**config.mk**
```make
export PLATFORM = asap7
export DESIGN_NAME = alu_issue
export DESIGN_NICKNAME = d
export VERILOG_FILES = /design/src/rtl/alu_issue.sv
export SDC_FILE = /design/constraint.sdc
export NUM_CORES = 1
export LEC_CHECK = 0
export CORE_UTILIZATION = 45
export CORNER = BC
export DETAILED_ROUTE_END_ITERATION = 8
export DONT_BUFFER_PORTS = 1
export SLEW_MARGIN = 20
export SYNTH_ARGS = -nofsm -noshare
export SYNTH_HDL_FRONTEND = slang
export SYNTH_SLANG_ARGS = --single-unit
```
**constraint.sdc**
```tcl
# times in ps, capacitances in fF
create_clock -name clk -period 390 [get_ports clk]
set_input_delay 58.5 -clock clk [delete_from_list [all_inputs] [get_ports clk]]
set_output_delay 58.5 -clock clk [all_outputs]
set_load 0.5 [all_outputs]
```
**src/rtl/alu_issue.sv**
```systemverilog
// Operand-issue stage for the 16-bit ALU. It resolves EX/WB forwarding, selects the B operand,
// and feeds registered op/a/b through a two-entry skid buffer (output register plus skid register).
module alu_issue #(
    parameter int DATA_W = 16,
    parameter int REG_AW = 3,
    parameter int OP_W   = 3
) (
    input  logic              clk,
    input  logic              rst_n,
    input  logic              flush,
    input  logic              in_valid,
    output logic              in_ready,
    input  logic [OP_W-1:0]   in_op,
    input  logic [REG_AW-1:0] in_rs,
    input  logic [REG_AW-1:0] in_rt,
    input  logic [DATA_W-1:0] in_rs_val,
    input  logic [DATA_W-1:0] in_rt_val,
    input  logic [DATA_W-1:0] in_imm,
    input  logic              in_use_imm,
    input  logic [REG_AW-1:0] in_rd,
    input  logic              ex_fwd_en,
    input  logic [REG_AW-1:0] ex_fwd_rd,
    input  logic [DATA_W-1:0] ex_fwd_val,
    input  logic              wb_fwd_en,
    input  logic [REG_AW-1:0] wb_fwd_rd,
    input  logic [DATA_W-1:0] wb_fwd_val,
    output logic              out_valid,
    input  logic              out_ready,
    output logic [OP_W-1:0]   op,
    output logic [DATA_W-1:0] a,
    output logic [DATA_W-1:0] b,
    output logic [REG_AW-1:0] out_rd
);

    // Source indices are kept with each entry so that a stalled entry can be re-forwarded.
    typedef struct packed {
        logic [OP_W-1:0]   op;
        logic [REG_AW-1:0] rs;
        logic [REG_AW-1:0] rt;
        logic [REG_AW-1:0] rd;
        logic              use_imm;
        logic [DATA_W-1:0] a;
        logic [DATA_W-1:0] b;
    } entry_t;

    entry_t out_ent, skid_ent;
    entry_t new_ent, out_fwd, skid_fwd;
    logic   skid_valid;
    logic   accept, advance;

    // A nonzero index excludes rd==0, so forwards to r0 are never taken.
    function automatic logic [DATA_W-1:0] resolve(
        input logic [REG_AW-1:0] idx,
        input logic [DATA_W-1:0] val,
        input logic              ex_en,
        input logic [REG_AW-1:0] ex_rd,
        input logic [DATA_W-1:0] ex_val,
        input logic              wb_en,
        input logic [REG_AW-1:0] wb_rd,
        input logic [DATA_W-1:0] wb_val
    );
        if (idx == '0)                   return '0;
        else if (ex_en && ex_rd == idx)  return ex_val;
        else if (wb_en && wb_rd == idx)  return wb_val;
        else                             return val;
    endfunction

    function automatic entry_t refresh(
        input entry_t            e,
        input logic              ex_en,
        input logic [REG_AW-1:0] ex_rd,
        input logic [DATA_W-1:0] ex_val,
        input logic              wb_en,
        input logic [REG_AW-1:0] wb_rd,
        input logic [DATA_W-1:0] wb_val
    );
        entry_t r;
        r   = e;
        r.a = resolve(e.rs, e.a, ex_en, ex_rd, ex_val, wb_en, wb_rd, wb_val);
        if (!e.use_imm)
            r.b = resolve(e.rt, e.b, ex_en, ex_rd, ex_val, wb_en, wb_rd, wb_val);
        return r;
    endfunction

    always_comb begin
        new_ent         = '0;
        new_ent.op      = in_op;
        new_ent.rs      = in_rs;
        new_ent.rt      = in_rt;
        new_ent.rd      = in_rd;
        new_ent.use_imm = in_use_imm;
        new_ent.a       = resolve(in_rs, in_rs_val, ex_fwd_en, ex_fwd_rd, ex_fwd_val,
                                  wb_fwd_en, wb_fwd_rd, wb_fwd_val);
        new_ent.b       = in_use_imm ? in_imm
                        : resolve(in_rt, in_rt_val, ex_fwd_en, ex_fwd_rd, ex_fwd_val,
                                  wb_fwd_en, wb_fwd_rd, wb_fwd_val);
        out_fwd  = refresh(out_ent, ex_fwd_en, ex_fwd_rd, ex_fwd_val,
                           wb_fwd_en, wb_fwd_rd, wb_fwd_val);
        skid_fwd = refresh(skid_ent, ex_fwd_en, ex_fwd_rd, ex_fwd_val,
                           wb_fwd_en, wb_fwd_rd, wb_fwd_val);
    end

    assign in_ready = !skid_valid;
    assign accept   = in_valid && in_ready;
    assign advance  = !out_valid || out_ready;

    // An accept is only possible with the skid empty, so the skid never holds more than one entry.
    always_ff @(posedge clk or negedge rst_n) begin
        if (!rst_n) begin
            out_ent    <= '0;
            skid_ent   <= '0;
            out_valid  <= 1'b0;
            skid_valid <= 1'b0;
        end else if (flush) begin
            out_valid  <= 1'b0;
            skid_valid <= 1'b0;
        end else if (advance) begin
            if (skid_valid) begin
                out_ent    <= skid_fwd;
                out_valid  <= 1'b1;
                skid_valid <= 1'b0;
            end else if (accept) begin
                out_ent   <= new_ent;
                out_valid <= 1'b1;
            end else begin
                out_ent   <= out_fwd;
                out_valid <= 1'b0;
            end
        end else begin
            out_ent <= out_fwd;
            if (accept) begin
                skid_ent   <= new_ent;
                skid_valid <= 1'b1;
            end else begin
                skid_ent <= skid_fwd;
            end
        end
    end

    assign op     = out_ent.op;
    assign a      = out_ent.a;
    assign b      = out_ent.b;
    assign out_rd = out_ent.rd;

endmodule

```
==> results.txt, run 1 <==
- After detailed routing, the average wire length per cell comes to 4.09 microns.
- Final hold viol count: 0
* Share of the yosys chip area belonging to registers: 22.7%
- Of the available clock period, the critical path in the final layout requires 75.9%.
- Once the floorplan was initialized, standard cells occupied 45.4% of the core.
- The first global-routing pass estimated 6850 microns of wire.
- Clock skew on the completed layout was measured at 4.75 ps.
- Register bit count reported by yosys: 92
- Counting tap cells, the placed design contains a total of 1,187 instances.
- 146 I/O pins were placed.
- In the post-route analysis, the smallest setup slack over all paths is 94.1 ps.
* Deepest level of the CTS H-tree: 3
- In the global route stage, overall resource usage came out at 14.0%.
* GPL Wtd Cong: 0.626
- Summing internal, switching and leakage power gives 1830 uW.
- Total power divided by cell area: 12,000 nW/um^2
* Netlist cell types: 37
- The number of global-route vias before repair came to 10,500.
- After clock tree synthesis, the setup repair step added 0 buffers.
* Placed instance area: 149 sq um
- OpenSTA, run right after detailed placement, puts the worst setup slack at 103 ps.
- In this run the worst path has a maximum fanout of 22.
- Required @ worst endpoint: 431 ps
- Average instance area after synthesis: 0.137 sq um
* Vias post-DR: 12,600
* CP Launch Type: flip-flop
* CTS tree: built
- The path class of the tightest hold or removal check is in2async.
* Die height: 20.5 microns
- For this block, the initial DRC count from the detailed router was 428.
* Unrepaired setup endpoints after global routing: false
* Leak Pwr: 0.0728 uW
- At the pin with the least slew margin, the transition time is 286 ps.
* Non-filler cells in the finished layout: 1,216
* Synthesized instance count: 1,117
- Row Count: 68
- Floorplan core area: 338 sq um
* Run status: finished, final reports clean
- Number of CTS-inserted buffers: 9
- Data arrival time of the worst path: 337 ps
* Die Footprint: 419 sq um
- Sum Neg Setup Slack: 0 ps
- Remaining global-route overflow: 0
- The final count of pins violating max slew was 0.
* Fin area: 152 sq um
* Final critical path time including I/O delays and setup: 296 ps
- Buffer levels on the longest clock path: 2
* Max-Slew Margin vs Limit: 10.5%
* Final setup fails: 0
- Detailed-route vias per instance: 10.3
- # diodes: 0
- In this run the remaining antenna-violating nets after routing total 0.
- CTS Root Cell: BUFx4_ASAP7_75t_R
- Before antenna repair, the detailed router went through 4 iterations.
- Clk pin slew, worst setup/hold paths: 27 ps
- Start-to-end type of the worst setup path: reg2reg
- Fmax: 3.38 GHz
- Synthesis warning total: 1
- Post-synthesis to final-layout area growth: -0.940%
* Syn Std Cell Area: 154 sq um
* Buffers on Ports: 0
- DRC violations left: 0
- Routed wire length: 4970 microns
* Maximum number of pins on one net before global-route repair: 93
- In the final design database the tool counted 1,181 nets.
- The worst setup path is captured at a flip-flop.
- The HPWL after detailed placement is 3220 microns.
- Fraction of final layout cells sized beyond drive strength 1: 34.3%
* Maximum Capacitance Violations: 0
* Die Wd: 20.5 microns
- The worst-case IR drop observed on VDD is 0.00280 V.
- The tree built by TritonCTS fans out to 92 sinks.
* Skew-Pair Late Insertion Delay: 55 ps
## registers in the layout (all words and copies together) (netlist names)
name,count
skid_ent,45
a,16
b,16
out_ent,7
op,3
out_rd,3
out_valid,1
skid_valid,1
## per-layer routing
metal | vias up | GRT usage (%) | wire (microns) | part of all wire [%]
M7 | - | 0 | 0 | 0
M6 | 0 | 0 | 0 | 0
M5 | 0 | 4.14 | 215 | 4.3
M4 | 160 | 6.71 | 829 | 17
M3 | 1277 | 26.2 | 2220 | 45
M2 | 7008 | 31.8 | 1710 | 34
M1 | 4118 | - | - | -
## where the power goes
group	total (uW)	internal (uW)	switching, uW	leakage, uW
combinational	1030	502	530	0.0605
clock	237	73.4	163	0.00133
sequential	561	477	83.9	0.0110
total	1830	1050	777	0.0728
## worst max-delay path, stage by stage, from the launching register on
cell	delay (ps)
DFFASRHQNx1_ASAP7_75t_R	83
INVx1_ASAP7_75t_R	23
OAI21x1_ASAP7_75t_R	56
AND3x1_ASAP7_75t_R	66
AO32x1_ASAP7_75t_R	32
AO31x2_ASAP7_75t_R	19
## through the flow
stage                     hold slack [ps]  utilization (%)
final                                1.58             45.0
after global routing                0.643             45.0
after CTS                          0.0134             44.9
after detailed placement             49.5             43.9
after global placement               49.7             43.9
after floorplan                      41.6                -
## synthesized netlist by cell type, drive strengths merged
| library cell | n | area share, % |
|---|---|---|
| NOR3 | 18 | 1.9 |
| OR2 | 17 | 0.97 |
| AO32 | 16 | 1.2 |
| OA211 | 33 | 2.5 |
| OA21 | 68 | 4.5 |
| AO31 | 15 | 2.3 |
| AO211 | 63 | 9.6 |
| AOI211 | 9 | 1.0 |
| AO21 | 48 | 2.7 |
| OA31 | 16 | 2.3 |
| NOR2 | 36 | 2.1 |
| OAI21 | 10 | 0.76 |
| INV | 96 | 2.7 |
| OA22 | 31 | 2.9 |
| AND2 | 12 | 0.68 |
| AND5 | 87 | 6.6 |
| XOR2 | 33 | 3.4 |
| AND4 | 31 | 2.1 |
| BUF | 166 | 9.0 |
| OR5 | 16 | 1.2 |
| OR4 | 26 | 1.7 |
| AO221 | 69 | 6.6 |
| AND3 | 37 | 2.1 |
| NAND3 | 11 | 1.1 |
| DFFASRHQN | 92 | 23 |
| NAND2 | 20 | 1.1 |
| OR3 | 4 | 0.23 |
| TIEHI | 1 | 0.028 |
| XNOR2 | 36 | 3.8 |
## logic make-up after synthesis
family / Yosys count / share of synthesized area, %
xor gates and xnor gates: 69 / 7.24
other: 1 / 0.0285
buffers and inverters: 262 / 11.7
AOI/OAI and AO/OA: 378 / 36.4
and+or+nand+nor: 315 / 21.9
DFF: 92 / 22.7
## cell type report
type,instances,area [sq um]
fillers,1698,186
multi-input cells,762,101
flip-flops and latches,92,34.9
inverters,96,4.20
tie cells,92,4.02
well taps,136,3.97
repair buffers,22,1.84
clock inverters,7,1.62
clock buffers,9,0.919
## path summary, 6_finish.rpt
path,from,end,slack [ps],depth (start not counted)
worst max register to register,skid_valid$_DFFE_PN0P_,b[14]$_DFFE_PN0N_,94,5
max in group asynchronous,rst_n,b[11]$_DFFE_PN0N_,297,1
min in group clk,in_valid,skid_valid$_DFFE_PN0P_,4,1
worst min-delay path,rst_n,a[4]$_DFFE_PN0N_,2,1
worst min register to register,out_rd[2]$_DFFE_PN0P_,out_rd[2]$_DFFE_PN0P_,50,2
worst max-delay path,skid_valid$_DFFE_PN0P_,b[14]$_DFFE_PN0N_,94,5
## timing repair
| item | CTS | global route |
|---|---|---|
| hold endpoints to repair | 101 | 3 |
| setup endpoints to repair | 0 | 0 |
| hold buffers | 10 | 3 |
## layout by cell type (no fill, tap or decap), types with 12 or more instances in the layout
cell / count
INVx1_ASAP7_75t_R: 96
AND5x1_ASAP7_75t_R: 87
OA211x2_ASAP7_75t_R: 33
NOR3x1_ASAP7_75t_R: 18
OR2x2_ASAP7_75t_R: 17
OA22x2_ASAP7_75t_R: 31
OA31x2_ASAP7_75t_R: 16
DFFASRHQNx1_ASAP7_75t_R: 92
NOR2x1_ASAP7_75t_R: 36
AND2x2_ASAP7_75t_R: 12
TIEHIx1_ASAP7_75t_R: 92
XNOR2x2_ASAP7_75t_R: 32
NAND2x1_ASAP7_75t_R: 20
AND3x1_ASAP7_75t_R: 37
AO211x2_ASAP7_75t_R: 63
AND4x1_ASAP7_75t_R: 22
AO221x1_ASAP7_75t_R: 68
XOR2x2_ASAP7_75t_R: 33
OR4x1_ASAP7_75t_R: 24
AO31x2_ASAP7_75t_R: 15
OA21x2_ASAP7_75t_R: 68
AO21x1_ASAP7_75t_R: 48
BUFx2_ASAP7_75t_R: 12
OR5x1_ASAP7_75t_R: 16
AO32x1_ASAP7_75t_R: 16
(Power assumes the default switching activity.)
==> run 2: changes to the inputs <==
clock period = 240 ps   (was 390 ps; I/O delays follow)
==> results.txt, run 2 (synthesis gave the netlist of run 1 again) <==
* Row Count: 68 (unchanged)
- Detailed Route Iter0 Violations: 398 (-7.0%)
* Critical path capture point type: flip-flop
- Clk_skew: 4.08 ps (-0.674 ps)
* Max-Slew Margin vs Limit: 19.4% (+8.8 points)
- The cell sitting at the root of the clock tree is a BUFx4_ASAP7_75t_R.
- Leak Pwr: 0.0784 uW (+7.7%)
- The switching power was 1210 uW (+56%).
- The critical path ends at a[14]$_DFFE_PN0N_.
- The number of placed instances with taps included came to 1,220 (+2.8%).
* Initial Utilization: 45.4% (unchanged)
- Start-to-end type of the worst setup path: reg2reg
- Commonest non-fill, non-tap cell in the layout: INVx1_ASAP7_75t_R
* Sum Neg Setup Slack: 0 ps (unchanged)
- The count of unresolved DRC violations after routing came to 0 (unchanged).
* Launch point of the worst path: skid_ent[40]$_DFFE_PN0P_
* Actual transition at the worst max-transition pin: 258 ps (-28.3 ps)
* Final hold viol count: 0 (unchanged)
- Post-synthesis to final-layout area growth: 1.91%
* Destination of the worst register-to-register timing path: a[14]$_DFFE_PN0N_
* Final hold slack: 2.43 ps (+0.853 ps)
* Final critical path time including I/O delays and setup: 234 ps (-61.8 ps)
* Number of CTS-inserted buffers: 9 (unchanged)
* Vias post-DR: 12,600 (+0.61%)
* # fillers: 1,772 (+4.4%)
- Skew-Pair Late Insertion Delay: 53 ps (-2 ps)
- M2 Track Usage GR: 31.3% (-0.49 points)
* Total power divided by cell area: 19,000 nW/um^2 (+58%)
- The average routed wire per standard cell came to 3.85 microns (-5.8%).
- The path depth of the worst reg2reg path was 5 (unchanged).
* Number of global-route vias before repair: 10,600 (+1.7%)
- The part of the power in combinational logic is 58.4% (+2.0 points).
- Global Route M4 Usage: 6.12% (-0.59 points)
- The maximum fanout count along the critical path came to 16 (-27%).
- Ranked by flip-flop count, first place goes to skid_ent.
- Number of ports placed on the die boundary: 146 (unchanged)
- # diodes: 0 (unchanged)
- The antenna violation net count after detailed routing is 0 (unchanged).
- M2 is the most crowded layer.
* Number of iterations in the first detailed-routing pass: 4 (unchanged)
* Unrepaired setup endpoints after global routing: false
- The fraction of M3 tracks used by global routing came to 26.5% (+0.36 points).
* Remaining global-route overflow: 0 (unchanged)
* CTS tree: built
- The estimated wirelength of the detail-placed design is 3280 microns (+1.9%).
* Die Wd: 20.5 microns (unchanged)
- The core area came to 338 sq um (unchanged).
- The flip-flop count of the largest register, all copies and words added came to 45 (unchanged).
- The maximum clock insertion buffer count was 2 (unchanged).
- The number of input and output port buffers inserted came to 0 (unchanged).
- Maximum Capacitance Violations: 0 (unchanged)
- Pins Over Slew Limit: 0 (unchanged)
* Routed wire length: 4900 microns (-1.4%)
- Fraction of final layout cells sized beyond drive strength 1: 37.6% (+3.4 points)
- The number of sinks on the clock net came to 92 (unchanged).
- The worst ir drop on vdd is 0.00402 V (+44%).
* Deepest level of the CTS H-tree: 3 (unchanged)
* Detailed-route vias per instance: 9.93 (-3.9%)
* Flop2flop setup slack: 6 ps (-88 ps)
* Non-filler cells in the finished layout: 1,273 (+4.7%)
- Switching share of power: 40.8% (-1.7 points)
- Total routing resource utilization after global routing: 13.9% (-0.10 points)
- The pin count of the biggest net entering global routing came to 93 (unchanged).
* Internal power consumption: 1760 uW (+67%)
* Reg-to-reg startpoint: skid_ent[40]$_DFFE_PN0P_
- The number of nets in the final layout came to 1,240 (+5.0%).
* Wire length of the first global-routing pass: 6880 microns (+0.42%)
- The flow ran to the end, and the final reports show no timing, DRC or antenna violations.
- Die height: 20.5 microns (unchanged)
* Clk pin slew, worst setup/hold paths: 23 ps (-4 ps)
- The weighted congestion reported at the end of routability-driven placement is 0.615 (-1.9%).
- The period utilization was 97.5% (+22 points).
* Die Footprint: 419 sq um (unchanged)
- The share of total power in sequential cells is 30.4% (-0.3 points).
- Class of the most critical hold timing path: in2reg
* Clock power share: 11.2% (-1.7 points)
- Data arrival time of the worst path: 275 ps (-62 ps)
* Leading cell types in the layout, fill and taps excluded: 96 x INVx1_ASAP7_75t_R, 92 x DFFASRHQNx1_ASAP7_75t_R, 92 x TIEHIx1_ASAP7_75t_R
- The count of final setup violators is 0 (unchanged).
* Fmax: 4.27 GHz (+26%)
- Required @ worst endpoint: 281 ps (-150 ps)
* CP Launch Type: flip-flop
[run 2: cell count changes in the layout (fill, tap and decap cells not counted), sizes merged]
| cell | delta |
|---|---|
| BUF | +62 |
| CKINVDC | -4 |
| INV | -1 |
[run 2: timing repair]
action,CTS,global route
hold buffers,33,6
setup endpoints to repair,0,2
setup buffers,0,0
endpoints found under the hold margin,122,8
[run 2: how the worst min path moves through the flow]
stage | from | endpoint | slack [ps] | cells past startpoint
2_1_floorplan | rst_n | a[0]$_DFFE_PN0N_ | 19 | 0
3_3_place_gp | rst_n | a[4]$_DFFE_PN0N_ | 27 | 0
3_5_place_dp | rst_n | a[4]$_DFFE_PN0N_ | 27 | 0
4_1_cts | flush | a[0]$_DFFE_PN0N_ | 1 | 2
5_1_grt | in_imm[5] | b[5]$_DFFE_PN0N_ | 0.07 | 2
6_report | in_imm[5] | b[5]$_DFFE_PN0N_ | 2 | 2
[run 2: worst max-delay path, cell delays in order (launching register included)]
cell,delay (ps)
DFFASRHQNx1_ASAP7_75t_R,68
XOR2x2_ASAP7_75t_R,50
AND5x1_ASAP7_75t_R,34
AO211x2_ASAP7_75t_R,20
AND5x1_ASAP7_75t_R,30
AO221x2_ASAP7_75t_R,17
[run 2: cell type report]
class / instances / area [sq um] / share of cell area (%)
tap: 136 / 3.97 / 2.53
timing repair buffer: 81 / 7.38 / 4.71
multi-input combinational: 762 / 101 / 64.3
clock buffer: 12 / 1.24 / 0.792
sequential: 92 / 34.9 / 22.3
inverter: 96 / 4.20 / 2.68
tie: 92 / 4.02 / 2.57
clock inverter: 2 / 0.146 / 0.0932
[run 2: metrics by stage]
| step | setup WS (ps) | instance area, sq um | util (%) | total power [uW] |
|---|---|---|---|---|
| global placement | 13.3 | 152 | 45.0 | 2570 |
| CTS | 8.17 | 156 | 46.2 | 2950 |
| finish | 5.90 | 156 | 46.3 | 2970 |
| floorplan | 18.2 | 158 | - | 2540 |
| global route | 3.99 | 156 | 46.3 | 3060 |
| detailed placement | 11.2 | 152 | 45.0 | 2580 |
[run 2: layer usage]
layer,vias to the layer above,wire (microns),part of all wire [%]
M1,4236,-,-
M2,7030,1690,34
M3,1214,2240,46
M4,154,748,15
M5,6,219,4.5
M6,0,0,0
M7,-,0,0
[run 2: power by group through the flow]
stage	sequential (uW)	combinational [uW]	clock, uW
2_1_floorplan	872	1670	0
3_3_place_gp	917	1650	0
3_5_place_dp	917	1670	0
4_1_cts	902	1720	336
5_1_grt	912	1790	354
6_report	903	1740	334
==> run 3: changes to the inputs <==
CTS_BUF_LIST = BUFx16f_ASAP7_75t_R   (was default)
==> results.txt, run 3 (synthesis gave the netlist of run 1 again) <==
* Data arrival time of the worst path: 260 ps (-15 ps)
- In this run the critical register-to-register path is captured at a[14]$_DFFE_PN0N_.
- Run status: finished, final reports clean
- Row Count: 68 (unchanged)
* Flop2flop setup slack: 6 ps (about the same)
- The count of final setup violators was 0 (unchanged).
- The weighted congestion reported at the end of routability-driven placement was 0.615 (unchanged).
* Number of ports placed on the die boundary: 146 (unchanged)
- CTS tree: built
- The core area was 338 sq um (unchanged).
- Delay of the slowest critical-path stage: 65 ps (-3 ps)
* Detailed-placement wirelength estimate: 3280 microns (unchanged)
* Critical-path maximum fanout: 16 (unchanged)
- Routed wire length: 4870 microns (-0.61%)
* Clk_skew: 3.97 ps (-0.111 ps)
- Die Wd: 20.5 microns (unchanged)
* Start-to-end type of the worst setup path: reg2reg
- Final standard cell utilization of the core: 46.4% (+0.13 points)
- The area growth from synthesis to layout is 2.20%.
- The area of the die was 419 sq um (unchanged).
- Number of CTS-inserted buffers: 9 (unchanged)
* Final critical path time including I/O delays and setup: 234 ps (+0.239 ps)
- Number of global-route vias before repair: 10,500 (-0.87%)
- Ranked by flip-flop count, first place goes to skid_ent.
- Number of cells on the worst reg-to-reg path: 5 (unchanged)
- Layout Nets: 1,218 (-1.8%)
* Deepest level of the CTS H-tree: 3 (unchanged)
* Buffers on Ports: 0 (unchanged)
- Remaining global-route overflow: 0 (unchanged)
- The library cells used most frequently in the layout, excluding fill and tap cells, are 98 x INVx1_ASAP7_75t_R, 92 x DFFASRHQNx1_ASAP7_75t_R, 92 x TIEHIx1_ASAP7_75t_R.
- The count of inserted antenna diode cells came to 0 (unchanged).
- The M3 layer wire length in the routed design is 2220 microns (-1.2%).
* Initial Utilization: 45.4% (unchanged)
- The final sum of negative setup slack is 0 ps (unchanged).
* Fraction of final layout cells sized beyond drive strength 1: 36.1% (-1.5 points)
- The M4 wire length was 749 microns (+0.13%).
- The number of violations of the max-capacitance limit is 0 (unchanged).
* Final hold viol count: 0 (unchanged)
- The final critical-path setup slack came to 5.66 ps (-0.239 ps).
* Detailed Route Iter0 Violations: 320 (-20%)
- The cell area after placement is 152 sq um (unchanged).
- The count of unresolved DRC violations after routing was 0 (unchanged).
- The power density relative to cell area came to 20,500 nW/um^2 (+7.8%).
* Pins Over Slew Limit: 0 (unchanged)
* Critical path capture point type: flip-flop
- Avg WL per Cell: 3.89 microns (+1.1%)
- The transition at the pin with the smallest max-transition slack is 101 ps (-157 ps).
* CTS Root Cell: BUFx16f_ASAP7_75t_R
- The maximum clock frequency was 4.27 GHz (-0.10%).
* Commonest non-fill, non-tap cell in the layout: INVx1_ASAP7_75t_R
* Vias post-DR: 12,500 (-1.1%)
- The first-pass GRT wire length was 6860 microns (-0.28%).
- Buffer levels on the longest clock path: 2 (unchanged)
- Pre-CTS WS: 11.2 ps (unchanged)
- Total routing resource utilization after global routing: 13.9% (-0.026 points)
- Sink Count: 92 (unchanged)
- The worst ir drop on vdd was 0.00737 V (+83%).
- Among all stages on the critical path, the largest delay is contributed by DFFASRHQNx1_ASAP7_75t_R.
- The post-CTS clock slew at the launch and capture registers of the worst setup and hold paths was 10 ps (-12 ps).
- The relative max-transition margin was 68.4% (+49 points).
- The flip-flop count of the largest register, all copies and words added came to 45 (unchanged).
- The antenna violation net count after detailed routing was 0 (unchanged).
- The required time at the endpoint of the critical path is 266 ps (-15 ps).
* Leak Pwr: 0.0797 uW (+1.7%)
- Class of the most critical hold timing path: in2async
* Number of post-CTS setup repair buffers: 0 (unchanged)
- CP Launch Type: flip-flop
- The pin count of the biggest net entering global routing was 93 (unchanged).
- The routed via count divided by cell count came to 9.99 (+0.60%).
* M2 wire length: 1680 microns (-0.65%)
* Die height: 20.5 microns (unchanged)
- Ratio of final minimum period to clock period: 97.6% (+0.10 points)
- The clock latency on the worst-skew pair was 41 ps (-12 ps).
- Traced cell by cell, the critical path runs through XOR2x2 > AND5x1 > AO211x2 > AND5x1 > AO221x2.
- The first-pass iteration count of the detailed router came to 4 (unchanged).
- The final design area excluding fillers came to 157 sq um (+0.29%).
- Dominant cell type by count on the critical path: AND5x1_ASAP7_75t_R
* Reg-to-reg startpoint: skid_ent[40]$_DFFE_PN0P_
- Setup repair after global routing left no endpoint under its margin.
run 3: metal layers:
| layer | up-vias | global-route usage (%) |
|---|---|---|
| M1 | 4192 | - |
| M2 | 6972 | 31.2 |
| M3 | 1188 | 26.4 |
| M4 | 142 | 5.89 |
| M5 | 2 | 4.54 |
| M6 | 0 | 0 |
| M7 | - | 0 |
run 3: cell type report:
type | instances | area [sq um]
fillers | 1770 | 181
clock inverters | 5 | 0.292
multi-input cells | 762 | 101
clock buffers | 9 | 2.89
tie cells | 92 | 4.02
flip-flops and latches | 92 | 34.9
well taps | 136 | 3.97
inverters | 96 | 4.20
repair buffers | 59 | 6.02
run 3: report_power, final:
| part | switching [uW] | internal, uW | leakage [uW] |
|---|---|---|---|
| clock network | 253 | 347 | 0.00310 |
| logic | 866 | 839 | 0.0657 |
| registers | 128 | 781 | 0.0110 |
| total | 1250 | 1970 | 0.0797 |
run 3: worst max path at each step:
stage | startpoint | endpoint | slack [ps] | cells after the start
6_report | skid_ent[40]$_DFFE_PN0P_ | a[14]$_DFFE_PN0N_ | 6 | 5
3_5_place_dp | skid_ent[40]$_DFFE_PN0P_ | a[14]$_DFFE_PN0N_ | 11 | 5
2_1_floorplan | skid_ent[40]$_DFFE_PN0P_ | a[14]$_DFFE_PN0N_ | 18 | 8
4_1_cts | skid_ent[40]$_DFFE_PN0P_ | a[14]$_DFFE_PN0N_ | 8 | 5
3_3_place_gp | skid_ent[40]$_DFFE_PN0P_ | a[14]$_DFFE_PN0N_ | 13 | 5
5_1_grt | skid_ent[36]$_DFFE_PN0P_ | skid_ent[13]$_DFFE_PN0P_ | 0.7 | 5
run 3: worst max-delay path: cells and delay by family (launching register included):
family                    cells  cell delay (ps)
DFF                           1               65
xor gates and xnor gates      1               49
AOI/OAI and AO/OA             2               37
and+or+nand+nor               2               63
run 3: per-stage QoR:
stage / total power, uW / cells / hold slack, ps
2_1_floorplan: 2540 / 1208 / 19.1
3_3_place_gp: 2570 / 1220 / 27.2
3_5_place_dp: 2580 / 1220 / 27.0
4_1_cts: 3200 / 1249 / 3.86
5_1_grt: 3290 / 1251 / 4.27
6_report: 3210 / 1251 / 5.06
run 3: what timing repair did:
item / CTS / global route
hold buffers: 15 / 1
endpoints found under the setup margin: 0 / 0
hold endpoints to repair: 106 / 10
